[src/rtl/cnn_pkg.sv]
// cnn_pkg: shared state encoding, bank constants and width helper for the CNN sequencing blocks.
package cnn_pkg;

    typedef enum logic [2:0] {IDLE, ARM, RUN, SWAP, FINISH, ERR} conv_sched_state_t;

    localparam logic BANK_A = 1'b0;
    localparam logic BANK_B = 1'b1;

    function automatic int clog2_min1(input int n);
        return n > 1 ? $clog2(n) : 1;
    endfunction

endpackage

[src/rtl/conv_scheduler_if.sv]
// conv_scheduler_if: handshake between the scheduler, the host loader and the convolution engine.
interface conv_sched_if
    import cnn_pkg::*;
#(
    parameter int NUM_PASSES = 4
) ();
    localparam int PW = clog2_min1(NUM_PASSES);

    logic          layer_start;
    logic          host_req;
    logic          host_gnt;
    logic          conv_start;
    logic          conv_done;
    logic [PW-1:0] pass_idx;
    logic          rd_bank;
    logic          wr_bank;
    logic          busy;
    logic          layer_done;
    logic          timeout_err;

    modport master (
        output layer_start, host_req, conv_done,
        input  host_gnt, conv_start, pass_idx, rd_bank, wr_bank, busy, layer_done, timeout_err
    );

    modport slave (
        input  layer_start, host_req, conv_done,
        output host_gnt, conv_start, pass_idx, rd_bank, wr_bank, busy, layer_done, timeout_err
    );

endinterface

[src/rtl/conv_scheduler_watchdog_counter.sv]
// watchdog_counter: counts enabled cycles and flags when the count sits at LIMIT-1.
module watchdog_counter
    import cnn_pkg::*;
#(
    parameter int LIMIT = 1024
) (
    input  logic clk,
    input  logic rst,
    input  logic clr,
    input  logic en,
    output logic expired
);
    localparam int W = clog2_min1(LIMIT);

    logic [W-1:0] count_q, count_d;

    always_comb begin
        count_d = clr ? '0 : en ? count_q + 1'b1 : count_q;
        expired = count_q == W'(LIMIT - 1);
    end

    always_ff @(posedge clk) begin
        if (!rst) count_q <= '0;
        else      count_q <= count_d;
    end

endmodule

[src/rtl/conv_scheduler.sv]
// conv_scheduler: runs NUM_PASSES convolution passes per layer, ping-pongs the feature-RAM banks
// between passes and hands the feature RAM to the host loader only while idle.
module conv_scheduler
    import cnn_pkg::*;
#(
    parameter int NUM_PASSES     = 4,
    parameter int TIMEOUT_CYCLES = 1024
) (
    input logic         clk,
    input logic         rst,
    conv_sched_if.slave bus
);
    localparam int            PW        = clog2_min1(NUM_PASSES);
    localparam logic [PW-1:0] LAST_PASS = PW'(NUM_PASSES - 1);

    conv_sched_state_t state_q;
    logic              pending_q, pending_d, launch;
    logic              host_gnt_q, conv_start_q, busy_q, layer_done_q, timeout_err_q, rd_bank_q;
    logic              wd_expired;
    logic [PW-1:0]     pass_idx_q;

    // The host wins: a layer only launches once both the request and the grant are low.
    always_comb begin
        launch    = state_q == IDLE && (pending_q || bus.layer_start) && !bus.host_req && !host_gnt_q;
        pending_d = (pending_q || (bus.layer_start && (state_q == IDLE || state_q == ERR))) && !launch;
    end

    watchdog_counter #(.LIMIT(TIMEOUT_CYCLES)) u_wd (
        .clk    (clk),
        .rst    (rst),
        .clr    (state_q == ARM),
        .en     (state_q == RUN),
        .expired(wd_expired)
    );

    always_ff @(posedge clk) begin
        if (!rst) begin
            state_q       <= IDLE;
            pending_q     <= 1'b0;
            host_gnt_q    <= 1'b0;
            conv_start_q  <= 1'b0;
            busy_q        <= 1'b0;
            layer_done_q  <= 1'b0;
            timeout_err_q <= 1'b0;
            rd_bank_q     <= BANK_A;
            pass_idx_q    <= '0;
        end else begin
            pending_q    <= pending_d;
            conv_start_q <= 1'b0;
            layer_done_q <= 1'b0;
            case (state_q)
                IDLE: begin
                    host_gnt_q <= bus.host_req;
                    if (launch) begin
                        state_q       <= ARM;
                        conv_start_q  <= 1'b1;
                        busy_q        <= 1'b1;
                        timeout_err_q <= 1'b0;
                    end
                end
                ARM: state_q <= RUN;
                // Completion beats the watchdog when both land in the same cycle.
                RUN: begin
                    if (bus.conv_done) begin
                        state_q <= SWAP;
                    end else if (wd_expired) begin
                        state_q       <= ERR;
                        busy_q        <= 1'b0;
                        timeout_err_q <= 1'b1;
                        pass_idx_q    <= '0;
                    end
                end
                SWAP: begin
                    rd_bank_q <= ~rd_bank_q;
                    if (pass_idx_q == LAST_PASS) begin
                        state_q      <= FINISH;
                        layer_done_q <= 1'b1;
                    end else begin
                        state_q      <= ARM;
                        conv_start_q <= 1'b1;
                        pass_idx_q   <= pass_idx_q + 1'b1;
                    end
                end
                FINISH: begin
                    state_q    <= IDLE;
                    busy_q     <= 1'b0;
                    pass_idx_q <= '0;
                end
                default: state_q <= IDLE;
            endcase
        end
    end

    always_comb begin
        bus.host_gnt    = host_gnt_q;
        bus.conv_start  = conv_start_q;
        bus.busy        = busy_q;
        bus.layer_done  = layer_done_q;
        bus.timeout_err = timeout_err_q;
        bus.pass_idx    = pass_idx_q;
        bus.rd_bank     = rd_bank_q;
        bus.wr_bank     = ~rd_bank_q;
    end

endmodule

[src/flat_wrapper.sv]
// flat-port wrapper written by rule: the top's interface ports become plain ports
module conv_scheduler_flat import cnn_pkg::*;
#(
    parameter int NUM_PASSES     = 4,
    parameter int TIMEOUT_CYCLES = 1024
)
  (clk, rst, bus_layer_start, bus_host_req, bus_conv_done, bus_host_gnt, bus_conv_start, bus_pass_idx, bus_rd_bank, bus_wr_bank, bus_busy, bus_layer_done, bus_timeout_err);
  conv_sched_if #(.NUM_PASSES(NUM_PASSES)) bus_i ();
  input logic clk;
  input logic rst;
  input wire logic [$bits(bus_i.layer_start)-1:0] bus_layer_start;
  input wire logic [$bits(bus_i.host_req)-1:0] bus_host_req;
  input wire logic [$bits(bus_i.conv_done)-1:0] bus_conv_done;
  output wire logic [$bits(bus_i.host_gnt)-1:0] bus_host_gnt;
  output wire logic [$bits(bus_i.conv_start)-1:0] bus_conv_start;
  output wire logic [$bits(bus_i.pass_idx)-1:0] bus_pass_idx;
  output wire logic [$bits(bus_i.rd_bank)-1:0] bus_rd_bank;
  output wire logic [$bits(bus_i.wr_bank)-1:0] bus_wr_bank;
  output wire logic [$bits(bus_i.busy)-1:0] bus_busy;
  output wire logic [$bits(bus_i.layer_done)-1:0] bus_layer_done;
  output wire logic [$bits(bus_i.timeout_err)-1:0] bus_timeout_err;
  assign bus_i.layer_start = bus_layer_start;
  assign bus_i.host_req = bus_host_req;
  assign bus_i.conv_done = bus_conv_done;
  assign bus_host_gnt = bus_i.host_gnt;
  assign bus_conv_start = bus_i.conv_start;
  assign bus_pass_idx = bus_i.pass_idx;
  assign bus_rd_bank = bus_i.rd_bank;
  assign bus_wr_bank = bus_i.wr_bank;
  assign bus_busy = bus_i.busy;
  assign bus_layer_done = bus_i.layer_done;
  assign bus_timeout_err = bus_i.timeout_err;
  conv_scheduler #(.NUM_PASSES(NUM_PASSES), .TIMEOUT_CYCLES(TIMEOUT_CYCLES)) u_core (.clk(clk), .rst(rst), .bus(bus_i));
endmodule
[config.mk]
export PLATFORM = ihp-sg13g2
export DESIGN_NAME = conv_scheduler_flat
export DESIGN_NICKNAME = d
export VERILOG_FILES = /design/src/rtl/cnn_pkg.sv /design/src/rtl/conv_scheduler_if.sv /design/src/rtl/conv_scheduler_watchdog_counter.sv /design/src/rtl/conv_scheduler.sv /design/src/flat_wrapper.sv
export SDC_FILE = /design/constraint.sdc
export NUM_CORES = 1
export LEC_CHECK = 0
export BUFFER_PORTS_ARGS = -buffer_cell sg13g2_buf_4
export CAP_MARGIN = 40
export CORE_MARGIN = 30
export CORE_UTILIZATION = 50
export DETAILED_ROUTE_END_ITERATION = 6
export PLACE_DENSITY = 0.83
export SETUP_SLACK_MARGIN = 0.02
export SLEW_MARGIN = 40
export SYNTH_ARGS = -nofsm -noshare
export SYNTH_HDL_FRONTEND = slang
export SYNTH_HIERARCHICAL = 1
export SYNTH_SLANG_ARGS = --single-unit
[constraint.sdc]
create_clock -name clk -period 1.1 [get_ports clk]
set_input_delay 0.11 -clock clk [delete_from_list [all_inputs] [get_ports clk]]
set_output_delay 0.11 -clock clk [all_outputs]
set_load 0.01 [all_outputs]
==> results_dict.tcl, run 1 <==
set metrics [dict create \
    hold_ws_ns 0.0920 \
    wirelength_mm 3.90 \
    core_mm2 0.00423 \
    final_cells 194 \
    h-tree-depth 2 \
    wl_metal3_mm 1.51 \
    crit_slowest_cell "dfrbpq_2" \
    wl_metal4_um 156 \
    max-cap-violations 0 \
    irDropWorstVdd_uv 4320 \
    cts_max_path_buffers 2 \
    fin_crit_sh 0.988 \
    reg2reg_to "u_core/u_wd/count_q[6]" \
    die_area_mm2 0.0160 \
    criticalPathCategory "register to register" \
    antenna_found_initial 0 \
    vias_per_cell 5.50 \
    yosysTopAreaCell "dfrbpq_1" \
    fin_area_mm2 0.00279 \
    die_y_um 126 \
    dr.first_iter.drc_count 62 \
    overflow 0 \
    r2r_cells 6 \
    p_int_mw 1.38 \
    synthTopCellsByArea "dfrbpq_1 49%, nor2_1 4.6%, a21oi_1 3.7%, a221oi_1 3.3%, mux2_1 3.3%" \
    clk_pin_slew_ns 0.07 \
    numCtsBuffers 5 \
    synthCells 131 \
    vias 1067 \
    worst_pin_slew_ns 0.154 \
    start_util 0.522 \
    hpwl_mm 3.01 \
    grt_max_degree 9 \
    clock_latency_ns 0.20 \
    areaGrowthSynthToFinish_pct 26.2 \
    ys_warn_count 5 \
    synth.most_common_cell "dfrbpq_1" \
    nNetsFinal 199 \
    grt_pass1_vias 990 \
    routedWlPerCell_um 20.1 \
    rsz0062_at_grt "true" \
    avgSynthCellArea_um2 16.8 \
    seqCellArea_mm2 0.00109 \
    syn_area_mm2 0.00221 \
    switchingPower_mw 0.350 \
    place_area_mm2 0.00257 \
    multi_input_area_um2 1000 \
    p_seq_frac 0.674 \
    pre_cts_slack_ns -0.0161 \
    finalHoldViolCount 0 \
    crit_top_cell "nor2b_2" \
    cts-root-buf "buf_2" \
    cts_tree "done" \
    dp.cells 173 \
    io_buffers 13 \
    cp_top_family "simple AND/OR/NAND/NOR gates" \
    nFillCells 209 \
    max_freq_mhz 920 \
    cp_max_fo 5 \
    io_pins 14 \
    tapcell.inserted 0 \
    fin_worst_skew_ns 0.0109 \
    required_ns 1.20 \
    power.density_mw_per_mm2 620 \
    crit_buf_inv 1 \
    synth_common_cells "22 x dfrbpq_1, 14 x nor2_1, 10 x inv_1" \
    seq_area_frac_synth 0.488 \
    critPathArrivalTime_ns 1.18 \
    drc 0 \
    crit_end "u_core/u_wd/count_q[6]" \
    regMostFlops "u_core/u_wd/count_q" \
    worst_slack_ns 0.0129 \
    crit_path_start_kind "register" \
    firstDrtPassIters 4 \
    detail-route-antenna-nets 0 \
    path_cells "nor2b_2 > nor2b_2 > nand2_2 > buf_8 > nor3_2 > mux2_1" \
    pwr-share-clk 0.155 \
    largest_register_ffs 10 \
    reg2reg_slack_ns 0.01 \
    fanout_violations 0 \
    synth_top_area_frac 0.488 \
    cp.depth 6 \
    end_kind "register" \
    swShare 0.202 \
    rows 17 \
    maxSlewViolCount 0 \
    p_leak_nw 104 \
    diodes 0 \
    ys_ff_latch 22 \
    hold_class "input pin to register" \
    yosys.cell_types.count 29 \
    p_comb_frac 0.171 \
    drive_above_1_share 0.222 \
    setup_tns_ns 0 \
    wl_metal2_mm 2.24 \
    finalSetupViolations 0 \
    period_minus_slack_ns 1.09 \
    gp_congestion 0.510 \
    outcome "completed" \
    cts_hold_buffers 0 \
    max_stage_delay_ns 0.22 \
    fin_total_pwr_mw 1.73 \
    reg2reg_from "u_core/state_q[1]" \
    grt_usage 0.0336 \
    crit_start "u_core/state_q[1]" \
    grt_pass1_wl_mm 5.95 \
    maxSlewHeadroom 0.939 \
    fin_util 0.659 \
    ys.flop_type "dfrbpq_1" \
    die_x_um 126 \
    clkSinkCount 22 \
]
-- layer usage --
metal / vias to the layer above / global-route usage / share of wire
Metal4: 0 / 0 / 0.040
Metal2: 465 / 0.0915 / 0.57
Metal3: 38 / 0.0478 / 0.39
Metal1: 564 / - / -
Metal5: - / 0 / 0
-- cells by family (layout without fill, tap and decap cells) --
logic type | Yosys count | after routing | synth area share
AO/OA/AOI/OAI | 21 | 21 | 0.102
flip-flops | 22 | 22 | 0.488
multiplexers | 4 | 4 | 0.0329
other | 2 | 22 | 0.00658
AND/OR/NAND/NOR | 61 | 61 | 0.262
buffers and inverters | 15 | 58 | 0.0691
XOR/XNOR | 6 | 6 | 0.0395
-- worst min-delay path by stage --
stage                           from                  end  slack, ns  depth (start not counted)
finish                  bus_host_req  u_core/bus.host_gnt       0.09                          3
global route            bus_host_req  u_core/bus.host_gnt       0.07                          3
CTS                     bus_host_req  u_core/bus.host_gnt       0.09                          3
detailed placement  u_core/pending_q     u_core/pending_q       0.30                          2
global placement        bus_host_req  u_core/bus.host_gnt       0.29                          3
floorplan               bus_host_req  u_core/bus.host_gnt       0.22                          2
-- power groups by stage --
stage / Combinational [mW] / Sequential [mW] / Clock [mW]
after CTS: 0.273 / 1.17 / 0.273
after detailed placement: 0.269 / 1.19 / 0
after global placement: 0.259 / 1.18 / 0
final: 0.295 / 1.16 / 0.267
after floorplan: 0.216 / 1.19 / 0
after global routing: 0.323 / 1.17 / 0.299
-- area by class of cell --
| type | instances | share of cell area |
|---|---|---|
| clock buffer | 5 | 0.0163 |
| clock inverter | 2 | 0.00391 |
| inverter | 10 | 0.0195 |
| multi-input combinational | 92 | 0.359 |
| sequential | 22 | 0.392 |
| tie | 22 | 0.0573 |
| timing repair buffer | 41 | 0.152 |
-- worst reg2reg max path, stage by stage, from the launching register on --
cell and delay (ns):
dfrbpq_2 0.22, nor2b_2 0.11, nor2b_2 0.13, nand2_2 0.13, buf_8 0.11, nor3_2 0.11, mux2_1 0.18
-- placed cells by master (no fill, tap or decap), drive strengths merged, types with 6 or more instances in the layout --
cell	synthesis	routed
dfrbpq	22	22
buf	5	46
inv	10	12
nor2b	6	6
nor2	14	14
tiehi	2	22
nand2	8	8
a21oi	9	9
-- repair_timing --
action,CTS,global route
cloned,0,0
endpoints found under the setup margin,9,15
pin swaps,3,7
gates resized for setup,4,12
setup buffers,5,9
No activity file was read; power rests on OpenSTA's default activity.
==> inputs of run 2 (changes only) <==
Settings changed: SETUP_SLACK_MARGIN 0.02 to 0.05.
==> run 2 against run 1 <==
  * The run now ends with negative setup slack unresolved
  * Flip-flop and latch count stayed put
  * Clock power is 5% higher
  * Maximum frequency is 6.5% lower
  * Clock-buffer cell count is 1 higher
  * Wire length is 0.18% higher
  * Critical path depth stayed put
  * Largest cell class unchanged
==> results_dict.tcl, run 2 (synthesis results as in run 1) <==
set metrics [dict create \
    outcome "finished, violations left" \
    violations "negative setup slack" \
    finalHoldViolCount 0 \
    h-tree-depth 2 \
    wl_metal2_mm 2.40 \
    maxSlewHeadroom 0.920 \
    grt_pass1_wl_mm 5.95 \
    overflow 0 \
    firstDrtPassIters 4 \
    drive_above_1_share 0.219 \
    worstHoldEndpoint "u_core/bus.host_gnt" \
    start_util 0.522 \
    rsz0062_at_grt "true" \
    areaGrowthSynthToFinish_pct 25.7 \
    criticalPathCategory "register to register" \
    required_ns 1.17 \
    r2r_cells 6 \
    io_buffers 13 \
    vias_per_cell 5.43 \
    cts_max_path_buffers 2 \
    antenna_found_initial 0 \
    clk_pin_slew_ns 0.07 \
    max-cap-violations 0 \
    worst_pin_slew_ns 0.201 \
    rows 17 \
    cts_tree "done" \
    routedWlPerCell_um 20.4 \
    regMostFlops "u_core/u_wd/count_q" \
    pre_cts_slack_ns -0.0314 \
    p_leak_nw 104 \
    reg2reg_slack_ns -0.06 \
    dr.first_iter.drc_count 71 \
    fin_total_pwr_mw 1.75 \
    clock_latency_ns 0.20 \
    detail-route-antenna-nets 0 \
    min_from "bus_host_req" \
    cts_hold_buffers 0 \
    largest_register_ffs 10 \
    die_area_mm2 0.0160 \
    gp_congestion 0.512 \
    core_mm2 0.00423 \
    grt_usage 0.0338 \
    cts-root-buf "buf_2" \
    die_y_um 126 \
    finalSetupViolations 4 \
    wl_metal3_mm 1.42 \
    grt_pass1_vias 1000 \
    drc 0 \
    worst_slack_ns -0.0626 \
    numCtsBuffers 5 \
    whs_path_depth 3 \
    tapcell.inserted 0 \
    grt_max_degree 9 \
    io_pins 14 \
    irDropWorstVdd_uv 2850 \
    fanout_violations 0 \
    maxSlewViolCount 0 \
    cp_max_fo 3 \
    clkSinkCount 22 \
    die_x_um 126 \
    fin_crit_sh 1.06 \
    fin_util 0.657 \
    diodes 0 \
    nNetsFinal 196 \
    hpwl_mm 2.91 \
    end_kind "register" \
    max_freq_mhz 860 \
    period_minus_slack_ns 1.16 \
    critPathArrivalTime_ns 1.23 \
    power.density_mw_per_mm2 630 \
    hold_class "input pin to register" \
    top_layer "Metal4" \
    fin_worst_skew_ns 0.00605 \
    final_cell_mix "22 x buf_1, 22 x tiehi, 17 x dfrbpq_1, 14 x buf_4, 13 x nor2_1" \
    wl_metal4_um 92 \
    wirelength_mm 3.91 \
    reg2reg_to "u_core/bus.timeout_err" \
    reg2reg_from "u_core/u_wd/count_q[7]" \
    crit_path_start_kind "register" \
    vias 1042 \
]
-- run 2: changes by cell type in the layout (fill, tap and decap cells not counted), sizes merged --
cell  before  now
buf       46   44
-- run 2: worst max-delay path by stage --
stage,depth (start not counted),from,end
finish,6,u_core/u_wd/count_q[7],u_core/bus.timeout_err
global route,6,u_core/u_wd/count_q[7],u_core/bus.timeout_err
CTS,6,u_core/u_wd/count_q[6],u_core/bus.pass_idx[1]
detailed placement,6,u_core/u_wd/count_q[7],u_core/bus.pass_idx[1]
global placement,6,u_core/u_wd/count_q[7],u_core/bus.pass_idx[1]
floorplan,5,u_core/u_wd/count_q[4],u_core/state_q[2]
-- run 2: per-layer routing --
metal | global-route usage | up-vias
Metal4 | 0 | 0
Metal3 | 0.0485 | 25
Metal1 | - | 562
Metal5 | 0 | -
Metal2 | 0.0915 | 455
-- run 2: worst max-delay path: stages, from the launching register on --
cell and delay (ns):
dfrbpq_2 0.21, nand4_1 0.20, nor3_2 0.13, nand2b_1 0.11, buf_1 0.09, or3_1 0.14
a221oi_1 0.13
-- run 2: per-stage QoR --
step	std cells	hold slack [ns]	area, µm²	setup TNS [ns]
global placement	173	0.286	2570	0
finish	192	0.0741	2770	-0.163
detailed placement	173	0.293	2570	-0.0314
floorplan	151	0.216	2370	-0.0926
CTS	188	0.0645	2700	-0.0353
global route	192	0.0456	2770	-0.653
-- run 2: area by class of cell --
type                       instances  area [µm²]
fill                             220        1450
tie                               22         160
sequential                        22        1090
clock inverter                     2        10.9
timing repair buffer              38         383
multi-input combinational         92        1030
clock buffer                       6        52.6
inverter                          10        54.4
-- run 2: power breakdown --
part / switching (mW) / internal, mW
clock network: 0.173 / 0.106
registers: 0.0238 / 1.14
logic: 0.160 / 0.140
-- run 2: repair_timing --
item                                    CTS  global route
resized for setup                         4             9
setup buffers                             7             5
pin swaps                                 6             6
gates cloned                              0             0
endpoints found under the setup margin   14            14
